$ cat config.mk
export PLATFORM = ihp-sg13g2
export DESIGN_NAME = pipe_ctrl_flat
export DESIGN_NICKNAME = d
export VERILOG_FILES = /design/src/rtl/mips_pkg.sv /design/src/rtl/pipe_ctrl_if.sv /design/src/rtl/pipe_cnt.sv /design/src/rtl/pipe_ctrl.sv /design/src/flat_wrapper.sv
export SDC_FILE = /design/constraint.sdc
export NUM_CORES = 1
export LEC_CHECK = 0
export ABC_AREA = 0
export BUFFER_PORTS_ARGS = -buffer_cell sg13g2_buf_2
export CAP_MARGIN = 20
export CORE_ASPECT_RATIO = 1.4
export CORE_MARGIN = 20
export CORE_UTILIZATION = 55
export DETAILED_ROUTE_END_ITERATION = 16
export PLACE_DENSITY = 0.85
export SETUP_SLACK_MARGIN = 0.02
export SYNTH_ARGS = -nofsm -noshare
export SYNTH_HDL_FRONTEND = slang
export SYNTH_SLANG_ARGS = --single-unit
$ cat constraint.sdc
create_clock -name clk -period 1.91 [get_ports clk]
set_clock_uncertainty 0.2 [all_clocks]
set_input_delay 0.0955 -clock clk [delete_from_list [all_inputs] [get_ports clk]]
set_output_delay 0.0955 -clock clk [all_outputs]
set_load 0.03 [all_outputs]
$ cat src/rtl/mips_pkg.sv
// mips_pkg: FSM state, stage indices and stall patterns for the pipeline controller
package mips_pkg;
    typedef enum logic [1:0] {RUN, DIV, FLUSH} pipe_state_t;
    localparam int STG_PC    = 0;
    localparam int STG_IFID  = 1;
    localparam int STG_IDEX  = 2;
    localparam int STG_EXMEM = 3;
    localparam int STG_MEMWB = 4;
    localparam int STG_WB    = 5;
    localparam int NUM_STG   = STG_WB + 1;
    localparam int CNT_W     = 6;
    typedef logic [NUM_STG-1:0] stall_t;
    localparam stall_t STALL_NONE = '0;
    localparam stall_t STALL_ID   = stall_t'((1 << (STG_IDEX + 1)) - 1);
    localparam stall_t STALL_EX   = stall_t'((1 << (STG_EXMEM + 1)) - 1);
    localparam stall_t STALL_MEM  = stall_t'((1 << (STG_MEMWB + 1)) - 1);
endpackage

$ cat src/rtl/pipe_ctrl_if.sv
// pipe_ctrl_if: stall, flush and divide signals between the pipeline stages and pipe_ctrl
interface pipe_ctrl_if;
    import mips_pkg::*;
    logic        stallreq_id;
    logic        stallreq_ex;
    logic        stallreq_mem;
    logic        div_start;
    logic        excp_valid;
    logic [31:0] excp_vector;
    stall_t      stall;
    logic        flush;
    logic [31:0] new_pc;
    logic        div_busy;
    logic        div_done;
    logic        div_abort;
    modport master (
        output stallreq_id, stallreq_ex, stallreq_mem, div_start, excp_valid, excp_vector,
        input  stall, flush, new_pc, div_busy, div_done, div_abort
    );
    modport slave (
        input  stallreq_id, stallreq_ex, stallreq_mem, div_start, excp_valid, excp_vector,
        output stall, flush, new_pc, div_busy, div_done, div_abort
    );
endinterface

$ cat src/rtl/pipe_cnt.sv
// pipe_cnt: loadable down-counter that parks at zero, with zero flag
module pipe_cnt
    import mips_pkg::*;
(
    input  logic             clk,
    input  logic             rst,
    input  logic             load,
    input  logic [CNT_W-1:0] din,
    input  logic             en,
    output logic [CNT_W-1:0] cnt,
    output logic             zero
);
    assign zero = cnt == '0;
    // load wins over decrement; counting stops at zero instead of wrapping
    always_ff @(posedge clk)
        if (rst) cnt <= '0;
        else if (load) cnt <= din;
        else if (en && !zero) cnt <= cnt - CNT_W'(1);
endmodule

$ cat src/rtl/pipe_ctrl.sv
// pipe_ctrl: stall vector, divider occupancy and exception flush sequencing
module pipe_ctrl
    import mips_pkg::*;
#(
    parameter int DIV_CYCLES   = 32,
    parameter int FLUSH_CYCLES = 1
) (
    input  logic        clk,
    input  logic        rst_,
    pipe_ctrl_if.slave  bus
);
    pipe_state_t      state, state_nxt;
    logic [CNT_W-1:0] div_cnt, fl_cnt;
    logic             div_zero, fl_zero, go_div, go_flush, abort, ex_req;

    pipe_cnt u_div_cnt (
        .clk  (clk),
        .rst  (rst_),
        .load (go_div || abort),
        .din  (go_div ? CNT_W'(DIV_CYCLES - 2) : '0),
        .en   (state == DIV),
        .cnt  (div_cnt),
        .zero (div_zero)
    );

    pipe_cnt u_fl_cnt (
        .clk  (clk),
        .rst  (rst_),
        .load (go_flush),
        .din  (CNT_W'(FLUSH_CYCLES - 1)),
        .en   (state == FLUSH),
        .cnt  (fl_cnt),
        .zero (fl_zero)
    );

    assign bus.div_busy = state == DIV;

    // state register
    always_ff @(posedge clk)
        state <= rst_ ? RUN : state_nxt;

    // next state: exception beats divide start/completion; FLUSH ignores every request
    always_comb begin
        state_nxt = state;
        go_div    = 1'b0;
        go_flush  = 1'b0;
        abort     = 1'b0;
        case (state)
            RUN: begin
                go_flush  = bus.excp_valid;
                go_div    = !bus.excp_valid && bus.div_start && !bus.stallreq_mem;
                state_nxt = go_flush ? FLUSH : go_div ? DIV : RUN;
            end
            DIV: begin
                go_flush  = bus.excp_valid;
                abort     = bus.excp_valid && !div_zero;
                state_nxt = go_flush ? FLUSH : div_zero ? RUN : DIV;
            end
            default: state_nxt = fl_zero ? RUN : FLUSH;
        endcase
    end

    // stall vector: nested patterns, so the highest requester alone decides
    always_comb begin
        ex_req    = bus.stallreq_ex || (state == RUN && bus.div_start) || (state == DIV && !div_zero);
        bus.stall = (rst_ || state == FLUSH) ? STALL_NONE :
                    bus.stallreq_mem         ? STALL_MEM  :
                    ex_req                   ? STALL_EX   :
                    bus.stallreq_id          ? STALL_ID   : STALL_NONE;
    end

    // registered flush, redirect target and divide pulses
    always_ff @(posedge clk)
        if (rst_) begin
            bus.flush     <= 1'b0;
            bus.new_pc    <= '0;
            bus.div_done  <= 1'b0;
            bus.div_abort <= 1'b0;
        end else begin
            bus.flush     <= go_flush || (state == FLUSH && |fl_cnt);
            bus.new_pc    <= go_flush ? bus.excp_vector : bus.new_pc;
            bus.div_done  <= (go_div && DIV_CYCLES == 2) ||
                             (state == DIV && !bus.excp_valid && div_cnt == CNT_W'(1));
            bus.div_abort <= abort;
        end
endmodule

$ cat src/flat_wrapper.sv
// flat-port wrapper written by rule: the top's interface ports become plain ports
module pipe_ctrl_flat import mips_pkg::*;
#(
    parameter int DIV_CYCLES   = 32,
    parameter int FLUSH_CYCLES = 1
)
  (clk, rst_, bus_stallreq_id, bus_stallreq_ex, bus_stallreq_mem, bus_div_start, bus_excp_valid, bus_excp_vector, bus_stall, bus_flush, bus_new_pc, bus_div_busy, bus_div_done, bus_div_abort);
  pipe_ctrl_if bus_i ();
  input  logic clk;
  input  logic rst_;
  input wire logic [$bits(bus_i.stallreq_id)-1:0] bus_stallreq_id;
  input wire logic [$bits(bus_i.stallreq_ex)-1:0] bus_stallreq_ex;
  input wire logic [$bits(bus_i.stallreq_mem)-1:0] bus_stallreq_mem;
  input wire logic [$bits(bus_i.div_start)-1:0] bus_div_start;
  input wire logic [$bits(bus_i.excp_valid)-1:0] bus_excp_valid;
  input wire logic [$bits(bus_i.excp_vector)-1:0] bus_excp_vector;
  output wire logic [$bits(bus_i.stall)-1:0] bus_stall;
  output wire logic [$bits(bus_i.flush)-1:0] bus_flush;
  output wire logic [$bits(bus_i.new_pc)-1:0] bus_new_pc;
  output wire logic [$bits(bus_i.div_busy)-1:0] bus_div_busy;
  output wire logic [$bits(bus_i.div_done)-1:0] bus_div_done;
  output wire logic [$bits(bus_i.div_abort)-1:0] bus_div_abort;
  assign bus_i.stallreq_id = bus_stallreq_id;
  assign bus_i.stallreq_ex = bus_stallreq_ex;
  assign bus_i.stallreq_mem = bus_stallreq_mem;
  assign bus_i.div_start = bus_div_start;
  assign bus_i.excp_valid = bus_excp_valid;
  assign bus_i.excp_vector = bus_excp_vector;
  assign bus_stall = bus_i.stall;
  assign bus_flush = bus_i.flush;
  assign bus_new_pc = bus_i.new_pc;
  assign bus_div_busy = bus_i.div_busy;
  assign bus_div_done = bus_i.div_done;
  assign bus_div_abort = bus_i.div_abort;
  pipe_ctrl #(.DIV_CYCLES(DIV_CYCLES), .FLUSH_CYCLES(FLUSH_CYCLES)) u_core (.clk(clk), .rst_(rst_), .bus(bus_i));
endmodule
# Yosys cells after proc, flatten, opt, wreduce, memory -nomap -nowiden
# Cells that the tools add are included.
# word_totals
reg_bits	49
latch_bits	0
ramBits	0
rom_bits	0
inputBits	39
word_cells	53
memories	0
# classes
addsub	2
n_mul	0
n_div	0
order_cmp	0
n_eq_ne	3
shift	0
muxes	16
bitwise	0
reduce_logical	25
# op_table
cell	n
2-to-1 mux 6 bit	5
zero test 6 bit	2
subtractor 6 x 1 -> 6 bit, second input constant	2
logical AND 1 bit	9
== test 6 x 1 -> 1 bit, second input constant	1
2-to-1 mux 2 bit	3
OR reduction 6 bit	1
logical OR 1 bit	5
2-to-1 mux 1 bit	5
2-to-1 mux 5 bit	1
zero test 1 bit	4
case mux 2 bit (2 select lines)	1
OR reduction 2 bit	2
2-to-1 mux 3 bit	1
== test 2 x 1 -> 1 bit, second input constant	1
== test 2 bit, second input constant	1
zero test 2 bit	1
nonzero test 2 bit	1

# Depth between registers and ports, before layout
# Gate-level depths: netlist of the first run.
# logic_depth
word_depth	7
ltp_mapped	6

# Modules after synthesis
# A second synthesis of the first run with hierarchy kept.
# hier_totals
hier_cells	278
hier_area_um2	4882.6
# modules_own_cells
module	instances	cells_each	area_each_um2	seq_area_each_um2
pipe_ctrl	1	184	3514.5	1812.6
pipe_cnt	2	47	684.0	293.9

# Least setup slack after synthesis of the first run
# OpenSTA, ideal clock, no wires.
# synth_timing
kind	reg2out
from	reg u_core.u_div_cnt.cnt[2]
to	out bus_stall[1]
arrival_ps	1009
slack_ps	605
path_stages_with_launch	6
n_path_buf	1
cell_sequence	dfrbpq_1 nor4_2 nand3_1 a21oi_1 a21oi_1 buf_1
# synth_between
elab_chain_len	7
# synth_rtl
element	line	text
start, declared	pipe_cnt.sv:10	output logic [CNT_W-1:0] cnt,
start signal, assigned	pipe_cnt.sv:17	else if (load) cnt <= din;
start signal, assigned	pipe_cnt.sv:18	else if (en && !zero) cnt <= cnt - CNT_W'(1);
zero test 6 bit	pipe_cnt.sv:13	assign zero = cnt == '0;
zero test 1 bit	pipe_ctrl.sv:65	ex_req = bus.stallreq_ex || (state == RUN && bus.div_start) || (state == DIV && !div_zero);
logical AND 1 bit	pipe_ctrl.sv:65	
logical OR 1 bit	pipe_ctrl.sv:65	
2-to-1 mux 6 bit	pipe_ctrl.sv:68	ex_req ? STALL_EX :
2-to-1 mux 6 bit	pipe_ctrl.sv:67	bus.stallreq_mem ? STALL_MEM :
2-to-1 mux 6 bit	pipe_ctrl.sv:66	bus.stall = (rst_ || state == FLUSH) ? STALL_NONE :
end, declared	flat_wrapper.sv:17	output wire logic [$bits(bus_i.stall)-1:0] bus_stall;
# Every way passes these cells.

# Worst setup path after layout of the first run
# layout_timing
from	in bus_excp_valid
to	reg, netlist name u_core.bus.new_pc[25]
# layout_between
elab_chain_len	1
# layout_rtl
element	line	text
start, declared	flat_wrapper.sv:15	input wire logic [$bits(bus_i.excp_valid)-1:0] bus_excp_valid;
2-to-1 mux 1 bit	pipe_ctrl.sv:48	case (state)
# Every way passes these cells.
# A chain may end at the register's enable or synchronous reset.

==> results.md, run 1 <==
| Group | Result | Reported |
|---|---|---|
| cells and area | Fill cell total of the finished layout | 288 |
| synth | Top-count cell post-synth | sg13g2_nand2_1 |
| detailed routing | Via density per instance | 5.17 |
| sta | Slew Viols, Final | 0 |
| floorplan | Total number of placement rows | 26 |
| worst setup path | Kind of end point of the critical path | flop |
| synth | Fraction of the yosys area taken by sequential cells | 57.6% |
| power | Power per cell area | 358 nW/um^2 |
| worst setup path | Crit path buffers/inverters | 5 |
| floorplan | Total Die Area | 16200 sq um |
| floorplan | Chip height | 143 um |
| floorplan | Boundary Pins | 81 |
| sta | Final setup violation count | 0 |
| detailed routing | DRT antenna net count | 0 |
| power | Peak supply drop | 4.83 mV |
| placed design | Placed cells | 376 |
| detailed routing | Detailed-route wire length per cell | 23.2 um |
| clocking | TritonCTS clock tree | built |
| synth | Top post-synthesis cells by count | 69 x sg13g2_nand2_1, 49 x sg13g2_dfrbpq_1, 40 x sg13g2_a21oi_1 |
| detailed routing | TritonRoute pass-1 iters | 4 |
| floorplan | Overall die width | 114 um |
| synth | Mean post-synth cell area | 16.8 sq um |
| placed design | Instance area at placement | 5210 sq um |
| clocking | TritonCTS Buffers | 9 |
| worst setup path | CP cell instances | dlygate4sd3_1 -> buf_2 -> inv_1 -> nor2_2 -> buf_1 -> nand2_1 -> a21oi_1 -> dlygate4sd3_1 |
| cells and area | Non-Filler Cell Area, Final | 5970 sq um |
| worst setup path | Critical Path Fanout Max | 8 |
| floorplan | Starting Density | 58.1% |
| worst setup path | Class of the most critical setup path | input port to flop |
| synth | Post-Syn Area | 4160 sq um |
| sta | Setup repair after global routing missed its margin | false |
| detailed routing | Via count | 2214 |
| placed design | Buffers on Ports | 79 |
| power | Lkg Pwr | 116 nW |
| cells and area | Post-route non-filler standard cell count | 428 |
| cells and area | Post-layout net count | 462 |
| synth | Number of synthesized register bits | 49 |
| synth | Top area cells in the synthesized netlist | sg13g2_dfrbpq_1 58%, sg13g2_nand2_1 12%, sg13g2_a21oi_1 8.7% |
| grt | Metal3 Track Usage GR | 10.5% |
| synth | Biggest area consumer among synthesized cells | sg13g2_dfrbpq_1 |
| worst setup path | Critical-path top delay cell | sg13g2_dlygate4sd3_1 |
| synth | Cell count after synthesis | 248 |
| worst setup path | Cell with the most instances on the worst path | sg13g2_dlygate4sd3_1 |
| grt | Total grt overflow | 0 |
| sta | Measured slew at the worst slew-check pin | 0.237 ns |
| cells and area | Final antenna diode count | 0 |
| clocking | Maximum clock insertion buffer count | 2 |
| sta | Number of max-fanout violations in the final report | 0 |
| worst setup path | Arrival time at the worst endpoint | 1.51 ns |
| run | Max Cap Viol | 0 |
| placed design | Detailed Place HPWL | 7.04 mm |
| sta | Number of hold violations in the final report | 0 |
| grt | Initial antenna violation count | 0 |
| grt | Overall Global Routing Usage | 8.71% |
| placed design | RePlAce Congestion | 0.525 |
| synth | Top_reg_cell synth | sg13g2_dfrbpq_1 |
| worst setup path | Worst Setup Start Kind | input port |
| sta | Fin Setup TNS | 0 ns |
| sta | Time the worst path needs with I/O delays and setup | 1.59 ns |
| synth | Syn. warnings | 1 |
| run status | Result of the run | finished clean |
| detailed routing | DRT Wirelength | 9.92 mm |
| grt | Metal2 usage in global routing | 26.5% |
| clocking | Count of H-tree levels built during CTS | 3 |
| worst setup path | Crit path required time | 1.83 ns |
| sta | Maximum clock rate | 628 MHz |
| grt | Layer with the highest usage after global routing | Metal2 |
| clocking | Clock latency on the worst-skew pair | 0.23 ns |
| clocking | Number of sinks handled by clock tree synthesis | 49 |
| clocking | Post-CTS clock slew at the launch and capture registers of the worst setup and hold paths | 0.05 ns |
| synth | Number of distinct library cells after synthesis | 30 |
| worst hold path | Hold WC Path Type | input port to flop |
| floorplan | Number of well-tap cells placed | 0 |
| grt | Vias in the first global route | 2196 |
| detailed routing | DRC marker count from the first detailed-route iteration | 165 |
| floorplan | Core area | 7170 sq um |
| cells and area | Area growth from synthesis to layout | 43.3% |
| clocking | Library cell used as clock root buffer | sg13g2_buf_4 |
| synth | Fraction of synthesized cell area taken by the top area cell type | 57.6% |
| sta | Relative max-transition margin | 90.5% |
| cells and area | Share of post-route cells with drive strength above 1 | 23.1% |
| worst setup path | Critical Path Max Stage Delay | 0.37 ns |
| sta | Final cycle utilization of the critical path | 83.4% |
| worst setup path | Top delay family on crit path | buffers and inverters |
| detailed routing | DRC violations left | 0 |
| grt | Global-route wire length before repair | 15.0 mm |
| grt | GR Util Metal4 | 0% |
| grt | Largest net degree at the start of global routing | 9 |
==> registers in the layout (all words and copies together) (netlist names) <==
name	flops
u_core.u_fl_cnt.cnt	6
u_core.bus.div_abort	1
u_core.bus.new_pc	32
u_core.bus.div_done	1
u_core.bus.flush	1
u_core.state	2
u_core.u_div_cnt.cnt	6
==> logic make-up (layout without fill, tap and decap cells) <==
logic type / count (synthesis) / after routing / share of synthesized area, %
simple gates: 120 / 120 / 24.8
buf+inv: 23 / 155 / 4.49
other cells: 2 / 50 / 0.349
xor+xnor: 1 / 1 / 0.349
mux: 1 / 1 / 0.436
flops: 49 / 49 / 57.6
compound gates: 52 / 52 / 11.9
==> metal layers <==
layer   vias to the layer above  wire length, um
Metal1                     1168                -
Metal2                      977             6020
Metal3                       69             3450
Metal4                        0              453
Metal5                        -                0
==> layout make-up <==
cell class              count  area, sq um  area share [%]
clock inverters             7         38.1           0.638
repair buffers            133         1440            24.0
multi-input cells         174         1560            26.2
inverters                   6         38.1           0.638
tie cells                  50          363            6.08
flip-flops and latches     49         2400            40.2
clock buffers               9          131            2.19
==> worst min-delay path, stage by stage <==
cell	delay [ns]
sg13g2_buf_2	0.06
sg13g2_nand2b_1	0.05
sg13g2_nor4_2	0.06
sg13g2_a221oi_1	0.09
sg13g2_nor2_1	0.05
==> placed cells by master, fill, tap and decap left out, types with 4 or more instances in the layout <==
master,Yosys,final
sg13g2_nor3_1,4,4
sg13g2_dlygate4sd3_1,0,36
sg13g2_buf_4,0,9
sg13g2_buf_1,11,18
sg13g2_a221oi_1,4,4
sg13g2_tiehi,1,49
sg13g2_buf_2,5,79
sg13g2_o21ai_1,7,7
sg13g2_a21oi_1,40,40
sg13g2_inv_1,5,12
sg13g2_nor2_1,19,19
sg13g2_nand2_1,69,69
sg13g2_dfrbpq_1,49,49
==> worst paths after layout <==
check / start / to / slack [ns] / depth (start not counted)
worst max-delay path: bus_excp_valid / u_core.bus.new_pc[25]$_SDFFE_PP0P_ / 0.32 / 8
worst min register to register: u_core.bus.new_pc[18]$_SDFFE_PP0P_ / u_core.bus.new_pc[18]$_SDFFE_PP0P_ / 0.10 / 2
worst min-delay path: bus_div_start / u_core.u_div_cnt.cnt[2]$_SDFFE_PP0P_ / 0.003 / 5
worst max register to register: u_core.state[1]$_SDFF_PP0_ / u_core.state[0]$_SDFF_PP0_ / 0.35 / 5
==> metrics by stage <==
stage          util (%)  hold WS, ns  worst slack, ns  power (W)
2_1_floorplan         -      0.00126            0.605    0.00161
3_3_place_gp       72.7       0.0663            0.673    0.00169
3_5_place_dp       72.7       0.0694            0.606    0.00169
4_1_cts            83.2     0.000535            0.319    0.00214
5_1_grt            83.2      0.00494            0.236    0.00221
6_report           83.2      0.00334            0.317    0.00214
==> power breakdown <==
part | switching [W] | total, W | internal (W)
registers | 0.0000178 | 0.00146 | 0.00144
clock network | 0.000226 | 0.000411 | 0.000185
logic | 0.000154 | 0.000272 | 0.000118
==> timing repair <==
item / CTS / global route
hold endpoints to repair: 39 / 0
setup buffers: 0 / 0
resized for setup: 0 / 0
hold buffers: 36 / 0
Note: power is estimated with default switching activity, not from simulation.
==> inputs of run 2 (changes only) <==
--- a/config.mk
+++ b/config.mk
@@ -10,9 +10,9 @@
 export CAP_MARGIN = 20
 export CORE_ASPECT_RATIO = 1.4
 export CORE_MARGIN = 20
-export CORE_UTILIZATION = 55
+export CORE_UTILIZATION = 46
 export DETAILED_ROUTE_END_ITERATION = 16
-export PLACE_DENSITY = 0.85
+export PLACE_DENSITY = 0.76
 export SETUP_SLACK_MARGIN = 0.02
 export SYNTH_ARGS = -nofsm -noshare
 export SYNTH_HDL_FRONTEND = slang
==> constraint.sdc (replaced) <==
create_clock -name clk -period 1.3 [get_ports clk]
set_clock_uncertainty 0.2 [all_clocks]
set_input_delay 0.065 -clock clk [delete_from_list [all_inputs] [get_ports clk]]
set_output_delay 0.065 -clock clk [all_outputs]
set_load 0.03 [all_outputs]
==> run 2 against run 1 <==
Combinational power grew 56%. Clock-buffer cell count is the same. Cell area grew 3.4%. Flip-flop and latch count is the same. Largest power group unchanged.
==> results.md, run 2 (same netlist as run 1, synthesis figures left out) <==
| Group | Result | Reported | Delta |
|---|---|---|---|
| clocking | Clock latency on the worst-skew pair | 0.23 ns | about the same |
| cells and area | Area growth from synthesis to layout | 48.1% |  |
| clocking | TritonCTS Buffers | 9 | unchanged |
| cells and area | Most frequent standard cell in the layout excluding fill and tap cells | sg13g2_buf_2 |  |
| sta | Slew Viols, Final | 0 | unchanged |
| floorplan | Starting Density | 47.4% | -11 points |
| power | Power per cell area | 514 nW/um^2 | +43% |
| cells and area | Area of the multi-input gates | 1580 sq um | +1.3% |
| worst hold path | Hold WC Path Type | input port to flop |  |
| cells and area | Highest-count cells in the layout ignoring fill and taps | 79 x sg13g2_buf_2, 69 x sg13g2_nand2_1, 49 x sg13g2_tiehi |  |
| sta | Number of max-fanout violations in the final report | 0 | unchanged |
| clocking | TritonCTS clock tree | built |  |
| worst setup path | Number of cells on the worst reg-to-reg path | 4 | -1 |
| worst hold path | Start point of the worst hold path | bus_excp_valid |  |
| cells and area | Top register by number of flip-flops | u_core.bus.new_pc |  |
| worst setup path | Arrival time at the worst endpoint | 1.03 ns | -0.48 ns |
| power | Peak supply drop | 3.84 mV | -20% |
| cells and area | Share of post-route cells with drive strength above 1 | 25.4% | +2.3 points |
| worst setup path | Flop2flop setup slack | 0.10 ns | -0.25 ns |
| worst hold path | Hold Path Sink | u_core.bus.div_done$_SDFF_PP0_ |  |
| clocking | Post-CTS clock slew at the launch and capture registers of the worst setup and hold paths | 0.05 ns | about the same |
| power | Clock group share of total power | 19.1% | about the same |
| power | Sw Ratio | 18.6% | about the same |
| worst hold path | Number of cells on the worst hold path | 5 | unchanged |
| worst setup path | Crit path required time | 1.03 ns | -0.80 ns |
| sta | Relative max-transition margin | 91.6% | +1.1 points |
| cells and area | Post-route non-filler standard cell count | 441 | +3.0% |
| floorplan | Number of well-tap cells placed | 0 | unchanged |
| cells and area | Fill cell total of the finished layout | 427 | +48% |
| clocking | Number of sinks handled by clock tree synthesis | 49 | unchanged |
| placed design | RePlAce Congestion | 0.550 | +4.9% |
| worst setup path | Critical Path Fanout Max | 3 | -5 |
| power | Internal Dissipation | 0.00258 W | +48% |
| run | Max Cap Viol | 0 | unchanged |
| detailed routing | DRC violations left | 0 | unchanged |
| grt | Initial antenna violation count | 0 | unchanged |
| clocking | Count of H-tree levels built during CTS | 3 | unchanged |
| floorplan | Total number of placement rows | 29 | +12% |
| placed design | Buffers on Ports | 79 | unchanged |
| worst setup path | Critical register-to-register path startpoint | u_core.state[1]$_SDFF_PP0_ |  |
| grt | Total grt overflow | 0 | unchanged |
| sta | Maximum clock rate | 774 MHz |  |
| sta | Final setup violation count | 0 | unchanged |
| power | Sequential group share of total power | 67.5% | -0.6 points |
| worst setup path | Worst Setup Start Kind | flop |  |
| floorplan | Total Die Area | 18400 sq um | +13% |
| cells and area | Flip-flop and latch area | 2410 sq um | +0.23% |
| clocking | Library cell used as clock root buffer | sg13g2_buf_4 |  |
| worst setup path | FF-to-FF End | u_core.bus.new_pc[31]$_SDFFE_PP0P_ |  |
| placed design | Pre-CTS setup slack | 0.0989 ns | -0.507 ns |
| power | Combinational power share | 13.4% | +0.7 points |
| cells and area | Non-Filler Cell Area, Final | 6170 sq um | +3.4% |
| worst setup path | Kind of end point of the critical path | primary output |  |
| grt | Largest net degree at the start of global routing | 9 | unchanged |
| sta | Setup repair after global routing missed its margin | true |  |
| detailed routing | Detailed-route wire length per cell | 21.6 um | -6.8% |
| run status | Result of the run | finished clean |  |
| placed design | Detailed Place HPWL | 6.82 mm | -3.2% |
| power | Net switching power of the design | 0.000590 W | +48% |
| placed design | Placed cells | 378 | +0.53% |
| grt | Overall Global Routing Usage | 7.22% | -1.5 points |
| cells and area | Number of flip-flops under the largest register name | 32 | unchanged |
| detailed routing | DRT Wirelength | 9.52 mm | -4.0% |
| detailed routing | TritonRoute pass-1 iters | 4 | unchanged |
| sta | Worst Setup Slack, final | 0.00762 ns | -0.309 ns |
| sta | Number of hold violations in the final report | 0 | unchanged |
| grt | Vias in the first global route | 2230 | +1.5% |
| cells and area | Largest regs | u_core.bus.new_pc: 32 flops, u_core.u_div_cnt.cnt: 6 flops, u_core.u_fl_cnt.cnt: 6 flops |  |
| power | Lkg Pwr | 204 nW | +76% |
| floorplan | Core area | 8790 sq um | +23% |
| floorplan | Chip height | 153 um | +6.7% |
| sta | Final cycle utilization of the critical path | 99.4% |  |
| floorplan | Overall die width | 120 um | +6.1% |
| placed design | Instance area at placement | 5250 sq um | +0.66% |
| detailed routing | DRT antenna net count | 0 | unchanged |
| clocking | Maximum clock insertion buffer count | 2 | unchanged |
| sta | Time the worst path needs with I/O delays and setup | 1.29 ns |  |
| detailed routing | Via count | 2155 | -2.7% |
| floorplan | Boundary Pins | 81 | unchanged |
| detailed routing | DRC marker count from the first detailed-route iteration | 98 | -41% |
| grt | Global-route wire length before repair | 14.5 mm | -3.2% |
| sta | Measured slew at the worst slew-check pin | 0.209 ns | -0.0275 ns |
| detailed routing | Via density per instance | 4.89 | -5.5% |
| power | Total power consumption of the routed design | 0.00317 W | +48% |
| cells and area | Post-layout net count | 475 | +2.8% |
| worst setup path | Class of the most critical setup path | flop to primary output |  |
| cells and area | Final antenna diode count | 0 | unchanged |
## run 2: worst max path at each step
stage          slack, ns  depth (start not counted)                             endpoint                                 start
3_5_place_dp         0.1                          4  u_core.u_fl_cnt.cnt[5]$_SDFFE_PP0P_            u_core.state[1]$_SDFF_PP0_
6_report           0.008                          5                         bus_stall[0]  u_core.u_div_cnt.cnt[4]$_SDFFE_PP0P_
3_3_place_gp        0.14                          4  u_core.u_fl_cnt.cnt[5]$_SDFFE_PP0P_            u_core.state[1]$_SDFF_PP0_
4_1_cts            -0.01                          5                         bus_stall[1]  u_core.u_div_cnt.cnt[5]$_SDFFE_PP0P_
5_1_grt            -0.06                          5                         bus_stall[1]  u_core.u_div_cnt.cnt[4]$_SDFFE_PP0P_
2_1_floorplan       0.03                          5                         bus_stall[1]  u_core.u_div_cnt.cnt[2]$_SDFFE_PP0P_
## run 2: critical path, stage by stage (launching register included)
cell,delay (ns)
sg13g2_dfrbpq_2,0.20
sg13g2_nor4_2,0.16
sg13g2_nand3_1,0.14
sg13g2_a21oi_2,0.10
sg13g2_a21oi_2,0.09
sg13g2_buf_4,0.11
## run 2: cell type report
cell class | count | area share (%)
clock buffers | 9 | 2.12
clock inverters | 7 | 0.618
inverters | 6 | 0.647
multi-input cells | 174 | 25.6
flip-flops and latches | 49 | 39.0
tie cells | 50 | 5.88
repair buffers | 146 | 26.1
## run 2: power by group through the flow
stage | combinational [W] | sequential, W | clock [W]
global placement | 0.000325 | 0.00216 | 0
detailed placement | 0.000329 | 0.00217 | 0
floorplan | 0.000148 | 0.00221 | 0
global route | 0.000458 | 0.00214 | 0.000675
CTS | 0.000406 | 0.00214 | 0.000625
finish | 0.000425 | 0.00214 | 0.000606
## run 2: timing repair
action                                  4_1_cts  5_1_grt
hold endpoints to repair                     43        1
pin swaps                                     4        7
gates resized for setup                       7        5
hold buffers                                 38        1
endpoints found under the setup margin        4       10
setup buffers                                 1        7
## run 2: per-layer routing
layer | GRT usage, % | wire length [um] | up-vias
Metal5 | 0 | 0 | -
Metal4 | 0 | 102 | 0
Metal3 | 10.7 | 3940 | 28
Metal2 | 19.1 | 5490 | 937
Metal1 | - | - | 1190
## run 2: stage by stage
stage,hold WS [ns],utilization [%],TNS (ns)
2_1_floorplan,-0.0292,-,0
3_3_place_gp,0.0345,59.7,0
3_5_place_dp,0.0393,59.7,0
4_1_cts,0.0423,69.1,-0.0477
5_1_grt,0.0546,70.2,-0.196
6_report,0.0725,70.2,0
==> inputs of run 3 (changes only) <==
--- a/config.mk
+++ b/config.mk
@@ -10,9 +10,9 @@
 export CAP_MARGIN = 20
 export CORE_ASPECT_RATIO = 1.4
 export CORE_MARGIN = 20
-export CORE_UTILIZATION = 46
+export CORE_UTILIZATION = 30
 export DETAILED_ROUTE_END_ITERATION = 16
-export PLACE_DENSITY = 0.76
+export PLACE_DENSITY = 0.53
 export SETUP_SLACK_MARGIN = 0.02
 export SYNTH_ARGS = -nofsm -noshare
 export SYNTH_HDL_FRONTEND = slang
==> run 3 against run 2 <==
The run now ends with setup timing unresolved. Clock power increased by 3%. Core utilization decreased by 24 points. Global-route usage decreased by 1.9 points. First-iteration DRC count increased by 21%. Non-clock buffer count increased by 4. Highest routed layer unchanged.
==> results.md, run 3 (same netlist as run 1, synthesis figures left out) <==
| Group | Result | Reported | Delta |
|---|---|---|---|
| floorplan | Total Die Area | 25000 sq um | +36% |
| power | Clock group share of total power | 19.6% | +0.5 points |
| clocking | Library cell used as clock root buffer | sg13g2_buf_4 |  |
| placed design | Detailed Place HPWL | 6.97 mm | +2.2% |
| cells and area | Fill cell total of the finished layout | 836 | +96% |
| sta | Final cycle utilization of the critical path | 101% | +1.2 points |
| clocking | TritonCTS clock tree | built |  |
| worst setup path | Number of cells on the worst reg-to-reg path | 4 | unchanged |
| cells and area | Area growth from synthesis to layout | 49.1% |  |
| grt | Initial antenna violation count | 0 | unchanged |
| worst setup path | FF-to-FF End | u_core.bus.new_pc[27]$_SDFFE_PP0P_ |  |
| sta | Slew Viols, Final | 0 | unchanged |
| run status | Result of the run | finished with violations |  |
| cells and area | Final antenna diode count | 0 | unchanged |
| sta | Final setup violation count | 3 | +3 |
| worst hold path | Hold WC Path Type | input port to flop |  |
| sta | Relative max-transition margin | 92.0% | +0.35 points |
| floorplan | Starting Density | 30.8% | -17 points |
| worst setup path | Crit path required time | 1.03 ns | about the same |
| clocking | Maximum clock insertion buffer count | 2 | unchanged |
| sta | Setup repair after global routing missed its margin | true |  |
| placed design | RePlAce Congestion | 0.531 | -3.4% |
| worst setup path | Critical path endpoint | bus_stall[1] |  |
| worst setup path | Critical Path Max Stage Delay | 0.20 ns | about the same |
| detailed routing | Detailed-routed wire length on Metal3 | 3.82 mm | -3.0% |
| sta | Measured slew at the worst slew-check pin | 0.201 ns | -0.00866 ns |
| clocking | Post-CTS clock slew at the launch and capture registers of the worst setup and hold paths | 0.05 ns | about the same |
| worst setup path | Critical Path Fanout Max | 3 | unchanged |
| sta | Time the worst path needs with I/O delays and setup | 1.31 ns | +0.0150 ns |
| worst setup path | Path length in cells of the critical path | 5 | unchanged |
| power | Peak supply drop | 4.29 mV | +12% |
| worst setup path | Flop2flop setup slack | 0.09 ns | about the same |
| cells and area | Area of the multi-input gates | 1580 sq um | unchanged |
| power | Lkg Pwr | 490 nW | +140% |
| grt | Overall Global Routing Usage | 5.34% | -1.9 points |
| clocking | Clock latency on the worst-skew pair | 0.24 ns | about the same |
| worst setup path | Top delay family on crit path | simple AND/OR/NAND/NOR gates |  |
| cells and area | Post-route non-filler standard cell count | 445 | +0.91% |
| sta | Number of hold violations in the final report | 0 | unchanged |
| detailed routing | DRC violations left | 0 | unchanged |
| clocking | Count of H-tree levels built during CTS | 3 | unchanged |
| grt | Total grt overflow | 0 | unchanged |
| power | Combinational power share | 13.4% | about the same |
| detailed routing | Detailed-route wire length per cell | 21.3 um | -1.4% |
| power | Internal Dissipation | 0.00258 W | +0.20% |
| worst setup path | Arrival time at the worst endpoint | 1.04 ns | about the same |
| run status | Failing checks | setup timing |  |
| grt | Largest net degree at the start of global routing | 9 | unchanged |
| power | Net switching power of the design | 0.000603 W | +2.3% |
| sta | Worst hold slack | 0.0576 ns | -0.0149 ns |
| power | Power per cell area | 513 nW/um^2 | about the same |
| sta | Number of max-fanout violations in the final report | 0 | unchanged |
| worst setup path | CP cell instances | nor4_2 -> nand3_1 -> a21oi_2 -> a21oi_2 -> buf_4 |  |
| cells and area | Largest regs | u_core.bus.new_pc: 32 flops, u_core.u_div_cnt.cnt: 6 flops, u_core.u_fl_cnt.cnt: 6 flops |  |
| worst setup path | Worst Setup Start Kind | flop |  |
| cells and area | Post-layout net count | 479 | +0.84% |
| clocking | Number of sinks handled by clock tree synthesis | 49 | unchanged |
| power | Sequential group share of total power | 67.1% | -0.4 points |
| cells and area | Number of flip-flops under the largest register name | 32 | unchanged |
| grt | Vias in the first global route | 2242 | +0.54% |
| placed design | Instance area at placement | 5310 sq um | +1.3% |
| power | Sw Ratio | 18.9% | +0.31 points |
| grt | Global-route wire length before repair | 14.4 mm | -0.74% |
| run | Max Cap Viol | 0 | unchanged |
| floorplan | Chip height | 179 um | +18% |
| worst setup path | Critical register-to-register path startpoint | u_core.state[1]$_SDFF_PP0_ |  |
| floorplan | Number of well-tap cells placed | 0 | unchanged |
| floorplan | Total number of placement rows | 36 | +24% |
| worst setup path | Crit path buffers/inverters | 1 | unchanged |
| detailed routing | DRT Wirelength | 9.48 mm | -0.48% |
| detailed routing | Via count | 2194 | +1.8% |
| cells and area | Share of post-route cells with drive strength above 1 | 25.8% | +0.45 points |
| detailed routing | Metal4 WL post-DR | 295 um | +190% |
| worst setup path | Critical-path top delay cell | sg13g2_dfrbpq_2 |  |
| sta | Maximum clock rate | 765 MHz | -1.1% |
| floorplan | Boundary Pins | 81 | unchanged |
| clocking | TritonCTS Buffers | 9 | unchanged |
| cells and area | Highest-count cells in the layout ignoring fill and taps | 81 x sg13g2_buf_2, 69 x sg13g2_nand2_1, 49 x sg13g2_tiehi |  |
| floorplan | Core area | 13500 sq um | +54% |
| placed design | Pre-CTS setup slack | 0.117 ns | +0.0182 ns |
| cells and area | Top register by number of flip-flops | u_core.bus.new_pc |  |
| placed design | Placed cells | 384 | +1.6% |
| cells and area | Non-Filler Cell Area, Final | 6210 sq um | +0.65% |
| detailed routing | Via density per instance | 4.93 | +0.89% |
| detailed routing | Top Layer Used | Metal4 |  |
| detailed routing | DRT antenna net count | 0 | unchanged |
| worst setup path | Class of the most critical setup path | flop to primary output |  |
| sta | Worst Setup Slack, final | -0.00737 ns | -0.0150 ns |
| detailed routing | Wire length on Metal2 | 5.36 mm | -2.3% |
| worst setup path | Crit path from | u_core.u_div_cnt.cnt[5]$_SDFFE_PP0P_ |  |
| cells and area | Utilization of the core after routing | 45.9% | -24 points |
| placed design | Buffers on Ports | 79 | unchanged |
| cells and area | Most frequent standard cell in the layout excluding fill and tap cells | sg13g2_buf_2 |  |
| detailed routing | TritonRoute pass-1 iters | 4 | unchanged |
| worst setup path | Cell with the most instances on the worst path | sg13g2_a21oi_2 |  |
| worst setup path | Kind of end point of the critical path | primary output |  |
| cells and area | Flip-flop and latch area | 2410 sq um | unchanged |
| floorplan | Overall die width | 140 um | +16% |
| detailed routing | DRC marker count from the first detailed-route iteration | 119 | +21% |
## run 3: cell types whose count changed in the layout (fill, tap and decap cells not counted)
cell          before  now
sg13g2_buf_1      23   24
sg13g2_buf_2      79   81
sg13g2_buf_4      12   13
## run 3: power by group through the flow
stage | clock network (W) | logic [W] | registers [W]
after floorplan | 0 | 0.000148 | 0.00221
after global placement | 0 | 0.000341 | 0.00216
after detailed placement | 0 | 0.000342 | 0.00217
after CTS | 0.000660 | 0.000418 | 0.00214
after global routing | 0.000716 | 0.000465 | 0.00214
final | 0.000624 | 0.000427 | 0.00214
## run 3: final cells by class
cell class                      instances  share of cell area (%)
Timing Repair Buffer                  150                    26.6
Inverter                                6                   0.643
Clock buffer                            9                    2.10
Multi-Input combinational cell        174                    25.5
Sequential cell                        49                    38.7
Tie cell                               50                    5.84
Clock inverter                          7                   0.614
## run 3: how the worst min path moves through the flow
stage | startpoint | to | slack, ns | cells past startpoint
after floorplan | bus_excp_vector[0] | u_core.bus.new_pc[0]$_SDFFE_PP0P_ | -0.03 | 2
after global placement | rst_ | u_core.bus.new_pc[29]$_SDFFE_PP0P_ | 0.03 | 2
after global routing | bus_div_start | u_core.u_div_cnt.cnt[1]$_SDFFE_PP0P_ | 0.06 | 6
after detailed placement | rst_ | u_core.bus.new_pc[29]$_SDFFE_PP0P_ | 0.04 | 2
after CTS | bus_excp_valid | u_core.bus.new_pc[5]$_SDFFE_PP0P_ | 0.006 | 4
final | bus_div_start | u_core.u_div_cnt.cnt[4]$_SDFFE_PP0P_ | 0.06 | 6
## run 3: metal layers
| metal | track usage (%) | vias up |
|---|---|---|
| Metal4 | 0 | 0 |
| Metal5 | 0 | - |
| Metal2 | 14.9 | 948 |
| Metal1 | - | 1208 |
| Metal3 | 7.52 | 38 |
## run 3: repair_timing
item / 4_1_cts / 5_1_grt
setup buffers: 2 / 5
hold endpoints to repair: 37 / 1
resized for setup: 9 / 4
hold buffers: 38 / 1
gates cloned: 0 / 0
pin swaps: 4 / 6
setup endpoints to repair: 4 / 15
## run 3: per-stage QoR
stage | setup TNS [ns] | power [W]
global route | -0.336 | 0.00332
CTS | -0.0680 | 0.00321
finish | -0.0202 | 0.00319
detailed placement | 0 | 0.00251
floorplan | 0 | 0.00236
global placement | 0 | 0.00251
## run 3: tightest hold or removal path, stage by stage
cell and delay [ns]:
sg13g2_buf_2 0.06, sg13g2_nand2b_1 0.05, sg13g2_nor4_2 0.04, sg13g2_buf_1 0.13
sg13g2_a221oi_1 0.08, sg13g2_nor2_1 0.04
